<file path="config.mk">
export PLATFORM = ihp-sg13g2
export DESIGN_NAME = des_block_scheduler_flat
export DESIGN_NICKNAME = d
export VERILOG_FILES = /design/src/rtl/des_block_scheduler_if.sv /design/src/rtl/des_block_scheduler.sv /design/src/flat_wrapper.sv
export SDC_FILE = /design/constraint.sdc
export NUM_CORES = 1
export LEC_CHECK = 0
export CAP_MARGIN = 5
export CORE_ASPECT_RATIO = 1.5
export CORE_MARGIN = 20
export CORE_UTILIZATION = 45
export CTS_BUF_LIST = sg13g2_buf_16
export CTS_CLUSTER_SIZE = 6
export DETAILED_ROUTE_END_ITERATION = 10
export DONT_BUFFER_PORTS = 1
export PLACE_DENSITY_LB_ADDON = 0.2
export SLEW_MARGIN = 20
export SYNTH_ARGS = -nofsm -noshare
export SYNTH_HDL_FRONTEND = slang
export SYNTH_SLANG_ARGS = --single-unit
</file>
<file path="constraint.sdc">
create_clock -name clk -period 4.7 [get_ports clk]
set_clock_uncertainty 0.15 [all_clocks]
set_input_delay 0.94 -clock clk [delete_from_list [all_inputs] [get_ports clk]]
set_output_delay 0.94 -clock clk [all_outputs]
set_load 0.005 [all_outputs]
</file>
<file path="src/rtl/des_block_scheduler_if.sv">
`timescale 1ns/1ps
// Datapath bundle between the block scheduler and the input SRAM, cipher and output SRAM.
// master = scheduler side, slave = SRAM/cipher side.
interface des_block_scheduler_if #(
    parameter int ADDRSIZE  = 14,
    parameter int SRAMWIDTH = 64
);
    logic                 in_rd_en;
    logic [ADDRSIZE-1:0]  in_rd_addr;
    logic [SRAMWIDTH-1:0] in_rd_data;
    logic                 cip_valid_in;
    logic [SRAMWIDTH-1:0] cip_data_in;
    logic                 cip_ready;
    logic                 cip_valid_out;
    logic [SRAMWIDTH-1:0] cip_data_out;
    logic                 out_wr_en;
    logic [ADDRSIZE-1:0]  out_wr_addr;
    logic [SRAMWIDTH-1:0] out_wr_data;

    modport master (
        output in_rd_en, in_rd_addr,
        input  in_rd_data,
        output cip_valid_in, cip_data_in,
        input  cip_ready, cip_valid_out, cip_data_out,
        output out_wr_en, out_wr_addr, out_wr_data
    );

    modport slave (
        input  in_rd_en, in_rd_addr,
        output in_rd_data,
        input  cip_valid_in, cip_data_in,
        output cip_ready, cip_valid_out, cip_data_out,
        input  out_wr_en, out_wr_addr, out_wr_data
    );
endinterface

</file>
<file path="src/rtl/des_block_scheduler.sv">
`timescale 1ns/1ps
// Streams num_blocks words input SRAM -> cipher -> output SRAM with a bounded in-flight count.
// Define DES_SCHED_STALL_CNT_EN to build the cipher backpressure stall counter.
//
// state | meaning
// IDLE  | waiting for start
// RUN   | issuing SRAM reads, collecting results
// DRAIN | all reads issued, waiting for remaining results
// DONE  | one-cycle completion pulse
module des_block_scheduler #(
    parameter int ADDRSIZE     = 14,
    parameter int SRAMWIDTH    = 64,
    parameter int BASE_ADDR    = 1,
    parameter int MAX_INFLIGHT = 4
) (
    input  logic                clk,
    input  logic                reset_n,
    input  logic                start,
    input  logic                abort,
    input  logic [ADDRSIZE-1:0] num_blocks,
    output logic                busy,
    output logic                done,
    output logic                err,
    output logic [31:0]         stall_cycles,
    des_block_scheduler_if.master bus
);
    localparam logic [ADDRSIZE-1:0] BASE   = ADDRSIZE'(BASE_ADDR);
    localparam logic [3:0]          MAX_IF = 4'(MAX_INFLIGHT);

    typedef enum logic [1:0] {S_IDLE, S_RUN, S_DRAIN, S_DONE} state_t;

    state_t               state;
    logic [ADDRSIZE-1:0]  nb_reg;
    logic [ADDRSIZE-1:0]  rd_cnt;
    logic [ADDRSIZE-1:0]  wr_cnt;
    logic [3:0]           inflight;
    logic                 rd_pending;
    logic [1:0]           hold_cnt;
    logic [SRAMWIDTH-1:0] hold0;
    logic [SRAMWIDTH-1:0] hold1;
    logic                 hold_rd_ptr;
    logic                 hold_wr_ptr;
    logic                 drop_late;
    logic                 wr_en_q;
    logic [ADDRSIZE-1:0]  wr_addr_q;
    logic [SRAMWIDTH-1:0] wr_data_q;

    logic                 run_act;
    logic                 start_ok;
    logic                 hold_pop;
    logic [2:0]           occ_next;
    logic                 rd_issue;
    logic                 res_ok;
    logic                 res_bad;

    always_comb begin
        run_act  = (state == S_RUN) || (state == S_DRAIN);
        start_ok = start && !abort && (state == S_IDLE);
        hold_pop = (hold_cnt != 2'd0) && bus.cip_ready;
        // Occupancy once this cycle's pop and pending capture settle; a read issued now
        // lands a cycle later, so it needs a free slot even if nothing drains meanwhile.
        occ_next = {1'b0, hold_cnt} + {2'b00, rd_pending} - {2'b00, hold_pop};
        rd_issue = (state == S_RUN) && !abort && (rd_cnt < nb_reg) &&
                   (inflight < MAX_IF) && (occ_next < 3'd2);
        res_ok   = bus.cip_valid_out && run_act && (inflight != 4'd0) && !abort;
        res_bad  = bus.cip_valid_out && !(run_act && (inflight != 4'd0)) &&
                   !abort && !drop_late;
    end

    assign bus.in_rd_en     = rd_issue;
    assign bus.in_rd_addr   = rd_issue ? (BASE + rd_cnt) : '0;
    assign bus.cip_valid_in = (hold_cnt != 2'd0);
    assign bus.cip_data_in  = (hold_cnt == 2'd0) ? '0 : (hold_rd_ptr ? hold1 : hold0);
    assign bus.out_wr_en    = wr_en_q;
    assign bus.out_wr_addr  = wr_addr_q;
    assign bus.out_wr_data  = wr_data_q;

    always_ff @(posedge clk) begin
        if (!reset_n) begin
            state       <= S_IDLE;
            busy        <= 1'b0;
            done        <= 1'b0;
            err         <= 1'b0;
            nb_reg      <= '0;
            rd_cnt      <= '0;
            wr_cnt      <= '0;
            inflight    <= 4'd0;
            rd_pending  <= 1'b0;
            hold_cnt    <= 2'd0;
            hold0       <= '0;
            hold1       <= '0;
            hold_rd_ptr <= 1'b0;
            hold_wr_ptr <= 1'b0;
            drop_late   <= 1'b0;
            wr_en_q     <= 1'b0;
            wr_addr_q   <= '0;
            wr_data_q   <= '0;
        end else if (abort) begin
            // Results still inside the cipher belong to the cancelled run; swallow them quietly.
            state       <= S_IDLE;
            busy        <= 1'b0;
            done        <= 1'b0;
            rd_cnt      <= '0;
            wr_cnt      <= '0;
            inflight    <= 4'd0;
            rd_pending  <= 1'b0;
            hold_cnt    <= 2'd0;
            hold_rd_ptr <= 1'b0;
            hold_wr_ptr <= 1'b0;
            wr_en_q     <= 1'b0;
            drop_late   <= 1'b1;
        end else begin
            done       <= 1'b0;
            wr_en_q    <= 1'b0;
            rd_pending <= rd_issue;

            if (rd_issue)
                rd_cnt <= rd_cnt + ADDRSIZE'(1);

            if (rd_issue && !res_ok)
                inflight <= inflight + 4'd1;
            else if (!rd_issue && res_ok)
                inflight <= inflight - 4'd1;

            if (rd_pending) begin
                if (hold_wr_ptr)
                    hold1 <= bus.in_rd_data;
                else
                    hold0 <= bus.in_rd_data;
                hold_wr_ptr <= !hold_wr_ptr;
            end
            if (hold_pop)
                hold_rd_ptr <= !hold_rd_ptr;
            hold_cnt <= hold_cnt + {1'b0, rd_pending} - {1'b0, hold_pop};

            if (res_ok) begin
                wr_en_q   <= 1'b1;
                wr_addr_q <= BASE + wr_cnt;
                wr_data_q <= bus.cip_data_out;
                wr_cnt    <= wr_cnt + ADDRSIZE'(1);
            end

            if (res_bad)
                err <= 1'b1;

            case (state)
                S_IDLE: begin
                    if (start_ok) begin
                        err       <= 1'b0;
                        drop_late <= 1'b0;
                        nb_reg    <= num_blocks;
                        rd_cnt    <= '0;
                        wr_cnt    <= '0;
                        inflight  <= 4'd0;
                        if (num_blocks == '0) begin
                            state <= S_DONE;
                            done  <= 1'b1;
                        end else begin
                            state <= S_RUN;
                            busy  <= 1'b1;
                        end
                    end
                end
                S_RUN: begin
                    if (rd_cnt == nb_reg)
                        state <= S_DRAIN;
                end
                S_DRAIN: begin
                    if (wr_cnt == nb_reg) begin
                        state <= S_DONE;
                        busy  <= 1'b0;
                        done  <= 1'b1;
                    end
                end
                S_DONE: begin
                    state <= S_IDLE;
                end
                default: begin
                    state <= S_IDLE;
                    busy  <= 1'b0;
                end
            endcase
        end
    end

`ifdef DES_SCHED_STALL_CNT_EN
    logic [31:0] stall_q;

    always_ff @(posedge clk) begin
        if (!reset_n)
            stall_q <= '0;
        else if (start_ok)
            stall_q <= '0;
        else if (run_act && bus.cip_valid_in && !bus.cip_ready && (stall_q != 32'hFFFF_FFFF))
            stall_q <= stall_q + 32'd1;
    end

    assign stall_cycles = stall_q;
`else
    assign stall_cycles = 32'd0;
`endif

endmodule

</file>
<file path="src/flat_wrapper.sv">
// flat-port wrapper written by rule: the top's interface ports become plain ports
module des_block_scheduler_flat 
#(
    parameter int ADDRSIZE     = 14,
    parameter int SRAMWIDTH    = 64,
    parameter int BASE_ADDR    = 1,
    parameter int MAX_INFLIGHT = 4
)
  (clk, reset_n, start, abort, num_blocks, busy, done, err, stall_cycles, bus_in_rd_en, bus_in_rd_addr, bus_in_rd_data, bus_cip_valid_in, bus_cip_data_in, bus_cip_ready, bus_cip_valid_out, bus_cip_data_out, bus_out_wr_en, bus_out_wr_addr, bus_out_wr_data);
  des_block_scheduler_if #(.ADDRSIZE(ADDRSIZE), .SRAMWIDTH(SRAMWIDTH)) bus_i ();
  input  logic clk;
  input  logic reset_n;
  input  logic start;
  input  logic abort;
  input  logic [ADDRSIZE-1:0] num_blocks;
  output logic busy;
  output logic done;
  output logic err;
  output logic [31:0] stall_cycles;
  output wire logic [$bits(bus_i.in_rd_en)-1:0] bus_in_rd_en;
  output wire logic [$bits(bus_i.in_rd_addr)-1:0] bus_in_rd_addr;
  input wire logic [$bits(bus_i.in_rd_data)-1:0] bus_in_rd_data;
  output wire logic [$bits(bus_i.cip_valid_in)-1:0] bus_cip_valid_in;
  output wire logic [$bits(bus_i.cip_data_in)-1:0] bus_cip_data_in;
  input wire logic [$bits(bus_i.cip_ready)-1:0] bus_cip_ready;
  input wire logic [$bits(bus_i.cip_valid_out)-1:0] bus_cip_valid_out;
  input wire logic [$bits(bus_i.cip_data_out)-1:0] bus_cip_data_out;
  output wire logic [$bits(bus_i.out_wr_en)-1:0] bus_out_wr_en;
  output wire logic [$bits(bus_i.out_wr_addr)-1:0] bus_out_wr_addr;
  output wire logic [$bits(bus_i.out_wr_data)-1:0] bus_out_wr_data;
  assign bus_in_rd_en = bus_i.in_rd_en;
  assign bus_in_rd_addr = bus_i.in_rd_addr;
  assign bus_i.in_rd_data = bus_in_rd_data;
  assign bus_cip_valid_in = bus_i.cip_valid_in;
  assign bus_cip_data_in = bus_i.cip_data_in;
  assign bus_i.cip_ready = bus_cip_ready;
  assign bus_i.cip_valid_out = bus_cip_valid_out;
  assign bus_i.cip_data_out = bus_cip_data_out;
  assign bus_out_wr_en = bus_i.out_wr_en;
  assign bus_out_wr_addr = bus_i.out_wr_addr;
  assign bus_out_wr_data = bus_i.out_wr_data;
  des_block_scheduler #(.ADDRSIZE(ADDRSIZE), .SRAMWIDTH(SRAMWIDTH), .BASE_ADDR(BASE_ADDR), .MAX_INFLIGHT(MAX_INFLIGHT)) u_core (.clk(clk), .reset_n(reset_n), .start(start), .abort(abort), .num_blocks(num_blocks), .busy(busy), .done(done), .err(err), .stall_cycles(stall_cycles), .bus(bus_i));
endmodule
</file>
==> metrics.md, run 1 <==
| Metric | Value |
|---|---|
| Syn-to-layout area delta | 15.81% |
| Syn. warnings | 1 |
| Ports | 342 |
| FMAX | 293.5 MHz |
| Worst endpoint required time | 3.61 ns |
| Vias/cell | 5.422 |
| HP Class | reg -> reg |
| Min-Delay Endpoint | u_core.inflight[3] |
| Share of the clock period used by the worst path | around 72% |
| Metal4 Track Usage GR | 0.03422% |
| Die W | approximately 230 µm |
| Row Count | 75 |
| Status | finished, final reports clean |
| Worst-path clk slew | about 0.020 ns |
| Finished Layout Cells | around 1700 |
| Slew Viols, Final | 0 |
| Post-DP HPWL | approximately 37000 µm |
| Clock Sinks | 264 |
| CP Launch Type | input port |
| Worst reg-to-reg setup slack | 2.34 ns |
| Peak supply drop | between 2 and 3 mV |
| Post-CTS Repair Setup Buffers | 0 |
| Clock power share | around 44% |
| CP endpoint kind | output port |
| Worst flop-to-flop path startpoint | u_core.state[1] |
| Maxcap violations | 0 |
| Avg Cell Area, Syn | ~18 µm² |
| Comb pwr share | 1.3% |
| Prevailing post-synth register cell | dfrbpq_1 |
| Die area | about 0.076 mm² |
| Critical Path Source | abort |
| Root Buffer | buf_16 |
| Count of cell types in the netlist | 37 |
| Busiest grt layer | Metal2 |
| Vias | 8947 |
| Final min period | between 3 and 4 ns |
| Wire per inst | ~29 µm |
| Gr usage total | a little over 8% |
| Sequential share of power | 54.3% |
| Initial antenna violation count | 0 |
| Antenna Nets Post-Route | 0 |
| Post_cts resized | 0 |
| TritonCTS clock tree | built |
| RSZ-0062 raised after global routing | no |
| Port Buf Inserts | 0 |
| Hold path startpoint | u_core.inflight[3] |
| GP Congestion | 0.5736 |
| Max-slew headroom | 66.50% |
| GR Util Metal3 | 12.98% |
| Clock latency on the worst-skew pair | 0.27 ns |
| GR Metal2 Demand/Resource | slightly above 20% |
| Die Y | approximately 330 µm |
| Nets | around 1800 |
| Final setup violation count | 0 |
| Worst reg2reg endpoint | u_core.bus.out_wr_data[63] |
| Htree depth | 3 |
| Seq cells post-synth | 264 |
| Detailed router's first-iteration violation count | 358 |
| Global route overflow | 0 |
| Final setup margin | ~1.3 ns |
| Number of global-route vias before repair | roughly 9600 |
| Sw Share | roughly 14% |
| Pin count of the biggest net entering global routing | around 220 |
| Antenna diodes | 0 |
| Share of cells above drive strength 1 | 4.242% |
| P_leak | between 1500 and 2000 nW |
| R2r worst-path depth | 11 |
| Router iterations before antenna repair | 4 |
| Core area | 0.05443 mm² |
| Critical path fanouts, max | 9 |
| CP Data Arrival Time | 2.32 ns |
| WHS | roughly 0.14 ns |
| First-pass GRT wire length | between 70000 and 80000 µm |
| Well Taps | 0 |
| Pre-CTS setup slack | about 1.3 ns |
| Hold Buf Count CTS | 0 |
| Initial Util | 45.97% |
| Least-Margin Pin Slew | 0.8400 ns |
| Post-synthesis sequential area ratio | 51.68% |
| Pins over their fanout limit | 0 |
| Psw | 0.0008095 W |
| Crit Path Category | in -> out |
| Cells after Synth | about 1400 |
| Sum of negative setup slack | 0 ns |
| Clock Tree Buf Depth | 3 |
| Fin. Hold Viols | 0 |
| Internal power | between 0.004 and 0.005 W |
| Drc violations | 0 |
| Routed WL | around 48000 µm |
| Placed insts | 1593 |
| Pwr/cell area | 195.0 mW/mm² |
| WHS Path Cells | 2 |
| Cell Area, Synth | around 0.025 mm² |
| Total CTS buffers | 53 |
## cell usage in the layout, fill, tap and decap left out, drive strengths merged, types with 10 or more instances in the layout
master,Yosys,routed
nand3,16,16
inv,16,16
tiehi,1,264
dfrbpq,264,264
xor2,33,33
nand2b,78,78
and2,226,226
nor3,10,10
nor2b,13,13
mux2,204,204
xnor2,47,47
nand4,16,16
nand2,87,87
a21oi,87,87
o21ai,11,11
buf,146,137
tielo,1,32
nor2,79,79
nor4,10,10
## worst max path at each step
stage / to / slack [ns] / depth (start not counted)
6_report: bus_in_rd_addr[5] / 1.29 / 8
3_5_place_dp: bus_in_rd_addr[5] / 1.27 / 8
2_1_floorplan: bus_in_rd_addr[10] / 1.74 / 10
4_1_cts: bus_in_rd_addr[5] / 1.26 / 8
3_3_place_gp: bus_in_rd_addr[8] / 1.34 / 8
5_1_grt: bus_in_rd_addr[5] / 1.08 / 8
## layout make-up
cell class	instances	area (µm²)
Clock buffer	57	2586
Fill cell	2967	25450
Inverter	16	88.91
Multi-Input combinational cell	937	10640
Sequential cell	264	12930
Tie cell	296	2148
Timing Repair Buffer	80	582.4
## cells in the mapped netlist, types with 2 or more instances
cell type | instances | area share [%]
buf_8 | 10 | 0.94
buf_2 | 19 | 0.69
buf_4 | 7 | 0.41
xnor2_1 | 47 | 2.7
nand4_1 | 16 | 0.70
nand2_2 | 2 | 0.087
a221oi_1 | 3 | 0.17
nand2_1 | 85 | 2.5
dfrbpq_1 | 264 | 52
or2_1 | 3 | 0.11
nor4_1 | 9 | 0.39
nor2_2 | 3 | 0.13
xor2_1 | 33 | 1.9
inv_1 | 15 | 0.33
nand3_1 | 16 | 0.58
nor2_1 | 76 | 2.2
o21ai_1 | 11 | 0.40
and3_2 | 2 | 0.10
nor3_1 | 10 | 0.36
a21oi_1 | 87 | 3.2
and3_1 | 4 | 0.20
nand3b_1 | 5 | 0.25
nor2b_1 | 13 | 0.47
buf_1 | 109 | 3.2
nand2b_1 | 77 | 2.8
mux2_1 | 204 | 15
and2_1 | 225 | 8.2
## cell families after synthesis
group | synth area share [%]
simple gates | 19.37
xor+xnor | 4.640
flops | 51.68
buf+inv | 5.735
compound gates | 3.727
other cells | 0.05800
mux | 14.79
## power by group through the flow
stage | Clock, W | Sequential, W | Combinational, W
6_report | 0.00251 | 0.00307 | 0.0000759
5_1_grt | 0.00262 | 0.00307 | 0.0000879
4_1_cts | 0.00254 | 0.00307 | 0.0000708
3_5_place_dp | 0 | 0.00309 | 0.0000705
3_3_place_gp | 0 | 0.00309 | 0.0000703
2_1_floorplan | 0 | 0.00308 | 0.0000849
## critical path: stages
cell and delay (ns):
nor4_1 0.14, and3_1 0.15, o21ai_1 0.07, a221oi_1 0.35, nand2_2 0.20, buf_1 0.18
buf_1 0.16, nor2_1 0.12
## through the flow
step	power [W]	area, µm²	utilization, %
2_1_floorplan	0.003169	27160	-
3_3_place_gp	0.003159	26390	48.49
3_5_place_dp	0.003159	26390	48.49
4_1_cts	0.005678	28980	53.24
5_1_grt	0.005775	28980	53.24
6_report	0.005651	28980	53.24
## routing by layer
layer   up-vias  wire (µm)  part of all wire [%]
Metal5        -          0                     0
Metal4        0        297                  0.62
Metal3       53      21180                    44
Metal2     3957      26400                    55
Metal1     4937          -                     -
(Power assumes the default switching activity.)
==> run 2, diff against run 1 <==
--- a/config.mk
+++ b/config.mk
@@ -5,6 +5,7 @@
 export SDC_FILE = /design/constraint.sdc
 export NUM_CORES = 1
 export LEC_CHECK = 0
+export ABC_AREA = 1
 export CAP_MARGIN = 5
 export CORE_ASPECT_RATIO = 1.5
 export CORE_MARGIN = 20
==> constraint.sdc (replaced) <==
create_clock -name clk -period 3.5 [get_ports clk]
set_clock_uncertainty 0.15 [all_clocks]
set_input_delay 0.7 -clock clk [delete_from_list [all_inputs] [get_ports clk]]
set_output_delay 0.7 -clock clk [all_outputs]
set_load 0.005 [all_outputs]
==> run 2 against run 1 <==
Compared with the run above:
- cell area down 4.3%
- area after synthesis is 7.1% lower
- via count is 15% higher
- first-iteration DRC count increased by 51%
- synthesized cell count is 12% higher
- non-clock buffer count grew 32
- total power increased by 35%
- cell count grew 12%
- global-route usage is 0.85 points higher
- utilization rose by 1.8 points
- critical endpoint is now bus_in_rd_addr[8]
- largest power group unchanged
==> metrics.md, run 2 <==
| Metric | Value |
|---|---|
| Status | finished, final reports clean |
| CP endpoint kind | output port |
| Finished Layout Cells | 1849 |
| Syn. warnings | 1 |
| Post-DP HPWL | ~40000 µm |
| Pins over their fanout limit | 0 |
| Pre-CTS setup slack | between 0.7 and 0.8 ns |
| Total CTS buffers | 53 |
| Total power draw | 0.007651 W |
| Top post-synthesis cells by count | 310 x a21oi_1, 300 x o21ai_1, 264 x dfrbpq_1, 263 x inv_1, 130 x buf_1 |
| Top cells by area, synth | dfrbpq_1 56%, a21oi_1 12%, o21ai_1 12% |
| Final Instance Area | 0.02775 mm² |
| GP Congestion | ~0.59 |
| Initial Util | between 40% and 50% |
| Well Taps | 0 |
| Post-synthesis sequential area ratio | 55.62% |
| Drc violations | 0 |
| FMAX | between 300 and 400 MHz |
| Final-layout fill cell count | roughly 2800 |
| Root Buffer | buf_16 |
| CP Data Arrival Time | between 1.5 and 2 ns |
| Die W | 225.6 µm |
| Seq cells post-synth | ~260 |
| Final setup margin | about 0.74 ns |
| CP delay by family, top | simple AND/OR/NAND/NOR gates |
| Sum of negative setup slack | 0 ns |
| Fin. Hold Viols | 0 |
| P_leak | about 1600 nW |
| Commonest non-fill, non-tap cells in the layout | 310 x a21oi_1, 300 x o21ai_1, 264 x dfrbpq_1, 264 x tiehi, 263 x inv_1 |
| Count of cell types in the netlist | 33 |
| Commonest non-fill, non-tap cell in the layout | a21oi_1 |
| Nets | approximately 2000 |
| Pin count of the biggest net entering global routing | 218 |
| Crit Path Category | reg -> out |
| Max incr delay on CP | 0.21 ns |
| Die Y | about 320 µm |
| Post_cts resized | 0 |
| Multi-input logic area | approximately 0.0078 mm² |
| Antenna diodes | 0 |
| Syn-to-layout area delta | 19.33% |
| HP Class | reg -> reg |
| Vias | 10300 |
| CP Buf/Inv Count | 3 |
| Die area | between 0.07 and 0.08 mm² |
| Gr usage total | ~9.0% |
| Maxcap violations | 0 |
| Clock Sinks | 264 |
| Critical path fanouts, max | 8 |
| Synth top area share | between 50% and 60% |
| Share of cells above drive strength 1 | 5.300% |
| Post-CTS Repair Setup Buffers | 0 |
| Clock Tree Buf Depth | 3 |
| Number of global-route vias before repair | roughly 10000 |
| Htree depth | 3 |
| Post-synth top area cell | dfrbpq_1 |
| Prevailing post-synth register cell | dfrbpq_1 |
| RSZ-0062 raised after global routing | no |
| Row Count | 72 |
| Placed insts | ~1800 |
| Max-slew headroom | between 70% and 80% |
| Vias/cell | around 5.6 |
| Core area | ~0.050 mm² |
| Detailed router's first-iteration violation count | 540 |
| Most frequent cell after synthesis | a21oi_1 |
| CP Launch Type | register |
| Global route overflow | 0 |
| Clock latency on the worst-skew pair | roughly 0.27 ns |
| Pwr/cell area | between 200 and 300 mW/mm² |
| Worst-path clk slew | 0.02 ns |
| Peak supply drop | 4.930 mV |
| Final setup violation count | 0 |
| Area after DPL | roughly 0.025 mm² |
| Antenna Nets Post-Route | 0 |
| First-pass GRT wire length | 74600 µm |
| Worst-path cell chain | nor2_1 > inv_1 > nand2_2 > xnor2_1 > inv_1 > nand2_1 > xor2_1 > nor4_2 > nand2_2 > buf_1 > nor3_2 |
| Avg Cell Area, Syn | about 15 µm² |
| Cell Area, Synth | about 0.023 mm² |
| Share of the clock period used by the worst path | roughly four fifths |
| Routed WL | around 50000 µm |
| Wire per inst | about 27 µm |
| Hold Buf Count CTS | 0 |
| Least-Margin Pin Slew | approximately 0.58 ns |
| CP max stage cell | buf_1 |
| Cells after Synth | 1523 |
| Slew Viols, Final | 0 |
| Worst endpoint required time | around 2.7 ns |
| Final min period | around 2.8 ns |
| TritonCTS clock tree | built |
| Storage element area | approximately 0.013 mm² |
| Ports | ~340 |
| Initial antenna violation count | 0 |
| Port Buf Inserts | 0 |
| Router iterations before antenna repair | 4 |
-- run 2: worst paths after layout --
| kind | start | to | slack (ns) | depth (start not counted) |
|---|---|---|---|---|
| max | u_core.hold_cnt[1] | bus_in_rd_addr[8] | 0.74 | 11 |
| min reg2reg | u_core.hold0[25] | u_core.hold0[25] | 0.13 | 2 |
| max reg2reg | u_core.state[0] | u_core.bus.out_wr_data[16] | 1.29 | 12 |
| min | u_core.hold0[25] | u_core.hold0[25] | 0.13 | 2 |
-- run 2: per-layer routing --
metal   wire (µm)  vias up  GRT usage (%)
Metal3      22440      134          14.38
Metal1          -     5524              -
Metal4        728        0              0
Metal5          0        -              0
Metal2      26960     4638          22.64
-- run 2: tightest hold or removal path, cell delays in order (launching register included) --
cell and delay (ns):
dfrbpq_1 0.16, inv_1 0.04, a21oi_1 0.05
-- run 2: report_power, final --
group / internal, W / switching (W) / total (W)
combinational: 0.0000386 / 0.000110 / 0.000149
sequential: 0.00412 / 0.0000116 / 0.00413
clock: 0.00236 / 0.00101 / 0.00337
total: 0.00652 / 0.00113 / 0.00765
-- run 2: cells by family after synthesis --
family / share of synthesized area, %
XOR/XNOR: 1.061
buffers and inverters: 10.71
flip-flops: 55.62
AO/OA/AOI/OAI: 24.41
other: 0.06242
AND/OR/NAND/NOR: 8.131
-- run 2: metrics by stage --
stage	utilization (%)	hold slack [ns]
2_1_floorplan	-	0.1142
3_3_place_gp	49.90	0.1253
3_5_place_dp	49.90	0.1325
4_1_cts	55.03	0.1389
5_1_grt	55.03	0.1485
6_report	55.03	0.1349
-- run 2: area by class of cell --
type / instances / area share (%)
clock buffers: 57 / 9.318
inverters: 265 / 5.225
multi-input cells: 855 / 28.16
flip-flops and latches: 264 / 46.61
tie cells: 296 / 7.742
repair buffers: 112 / 2.943
==> run 3, diff against run 2 <==
==> constraint.sdc (replaced) <==
create_clock -name clk -period 2.4 [get_ports clk]
set_clock_uncertainty 0.15 [all_clocks]
set_input_delay 0.48 -clock clk [delete_from_list [all_inputs] [get_ports clk]]
set_output_delay 0.48 -clock clk [all_outputs]
set_load 0.005 [all_outputs]
==> run 3 against run 2 <==
Compared with the run above:
- die area did not move
- global-route usage increased by 0.089 points
- sequential power is 46% higher
- register-to-register slack got worse by 0.83 ns
- critical endpoint is now bus_in_rd_addr[6]
==> metrics.md, run 3 (synthesized netlist as in run 2, its figures left out) <==
| Metric | Value |
|---|---|
| Worst endpoint required time | roughly 1.8 ns |
| Post-DP HPWL | roughly 40000 µm |
| Worst flop-to-flop path startpoint | u_core.state[0] |
| Pwr/cell area | 394.8 mW/mm² |
| Critical path fanouts, max | 8 |
| Pin count of the biggest net entering global routing | roughly 220 |
| Max-slew headroom | 88.87% |
| Vias | approximately 11000 |
| Clock Sinks | between 200 and 300 |
| Final min period | 2.273 ns |
| Initial antenna violation count | 0 |
| Core area | about 0.050 mm² |
| Ports | between 300 and 400 |
| Wire per inst | 26.71 µm |
| Nets | around 2000 |
| Antenna Nets Post-Route | 0 |
| Max incr delay on CP | 0.19 ns |
| Placed insts | between 1500 and 2000 |
| Clock latency on the worst-skew pair | 0.27 ns |
| Router iterations before antenna repair | 4 |
| CP Data Arrival Time | between 1.5 and 2 ns |
| Total CTS buffers | 53 |
| CP max stage cell | dfrbpq_2 |
| Sum of negative setup slack | 0 ns |
| CP delay by family, top | simple AND/OR/NAND/NOR gates |
| Number of global-route vias before repair | 10390 |
| Global route overflow | 0 |
| Peak supply drop | 8.340 mV |
| Share of the clock period used by the worst path | 94.72% |
| FMAX | 439.9 MHz |
| Critical Path Source | u_core.hold_cnt[0] |
| Commonest non-fill, non-tap cells in the layout | 310 x a21oi_1, 300 x o21ai_1, 264 x tiehi, 261 x inv_1, 257 x dfrbpq_1 |
| CP Buf/Inv Count | 5 |
| Most used cell, CP | nand2_2 |
| Total power draw | 0.01117 W |
| Pre-CTS setup slack | 0.01246 ns |
| Final-layout fill cell count | 2761 |
| HP Class | reg -> reg |
| Share of cells above drive strength 1 | 7.139% |
| Die area | slightly above 0.07 mm² |
| Die W | about 230 µm |
| Routed WL | ~51000 µm |
| Pins over their fanout limit | 0 |
| Row Count | 72 |
| Hold path startpoint | u_core.inflight[3] |
| CP endpoint kind | output port |
| Maxcap violations | 0 |
| Htree depth | 3 |
| P_leak | 1529 nW |
| Gr usage total | 9.130% |
| Fin. Hold Viols | 0 |
| Status | finished, final reports clean |
| Well Taps | 0 |
| Hold Buf Count CTS | 0 |
| Syn-to-layout area delta | 21.68% |
| Drc violations | 0 |
| CP Launch Type | register |
| Crit Path Category | reg -> out |
| Finished Layout Cells | between 1500 and 2000 |
| GP Congestion | approximately 0.58 |
| Vias/cell | approximately 5.6 |
| Final core occ | around 56% |
| Final setup violation count | 0 |
| Antenna diodes | 0 |
| Clock Tree Buf Depth | 3 |
| Final setup margin | ~0.13 ns |
| Worst reg-to-reg setup slack | between 0.4 and 0.5 ns |
| Worst-path clk slew | approximately 0.02 ns |
| Least-Margin Pin Slew | ~0.28 ns |
| Die Y | ~320 µm |
| Port Buf Inserts | 0 |
| Slew Viols, Final | 0 |
| Initial Util | a little under half |
| TritonCTS clock tree | built |
| Root Buffer | buf_16 |
| Worst-path cell chain | nor2_1 > inv_1 > nand2_2 > xnor2_1 > inv_1 > nand2_2 > xor2_1 > nor4_2 > nand2_2 > buf_8 > buf_16 > nor3_2 > buf_8 |
| Commonest non-fill, non-tap cell in the layout | a21oi_1 |
| First-pass GRT wire length | 75410 µm |
| Detailed router's first-iteration violation count | around 530 |
-- run 3: cell types whose count changed in the layout (fill, tap and decap cells not counted), sizes merged --
cell	before	now
buf	169	211
-- run 3: final timing paths --
kind                                      to  cells past startpoint
setup / recovery           bus_in_rd_addr[6]                     13
hold / removal            u_core.inflight[3]                      1
setup reg to reg  u_core.bus.out_wr_data[39]                     11
hold reg to reg           u_core.inflight[3]                      1
-- run 3: final cells by class --
cell class	instances	area (µm²)	share of cell area, %
repair buffers	154	1317	4.656
flip-flops and latches	264	12950	45.75
clock buffers	57	2586	9.138
multi-input cells	855	7844	27.72
inverters	265	1453	5.137
tie cells	296	2148	7.593
-- run 3: worst reg2reg max path: stages (launching register included) --
cell and delay (ns):
dfrbpq_1 0.19, inv_1 0.08, nor2_1 0.14, nand2b_1 0.12, nand2_1 0.07, nor3_1 0.24, buf_8 0.17, buf_1 0.14
buf_1 0.17, buf_1 0.18, o21ai_1 0.09, a21oi_1 0.07
-- run 3: timing repair --
action                     CTS  global route
pin swaps                    8             8
gates resized for setup      8            15
setup endpoints to repair    9            15
setup buffers               10            12
-- run 3: report_power, final --
group	total [W]	internal (W)	switching (W)
combinational	0.000229	0.0000629	0.000166
clock	0.00492	0.00344	0.00147
sequential	0.00602	0.00601	0.0000158
total	0.0112	0.00951	0.00166
-- run 3: stage by stage --
step,area [µm²],hold WS (ns)
floorplan,25390,0.1142
global placement,25460,0.1289
detailed placement,25460,0.1307
CTS,28140,0.1143
global route,28290,0.1097
finish,28290,0.1355
-- run 3: layer usage --
layer | up-vias | wire length (µm) | share of wire (%) | global-route usage [%]
Metal5 | - | 0 | 0 | 0
Metal1 | 5631 | - | - | -
Metal2 | 4771 | 26780 | 53 | 22.89
Metal3 | 164 | 22580 | 45 | 14.50
Metal4 | 0 | 1136 | 2.2 | 0
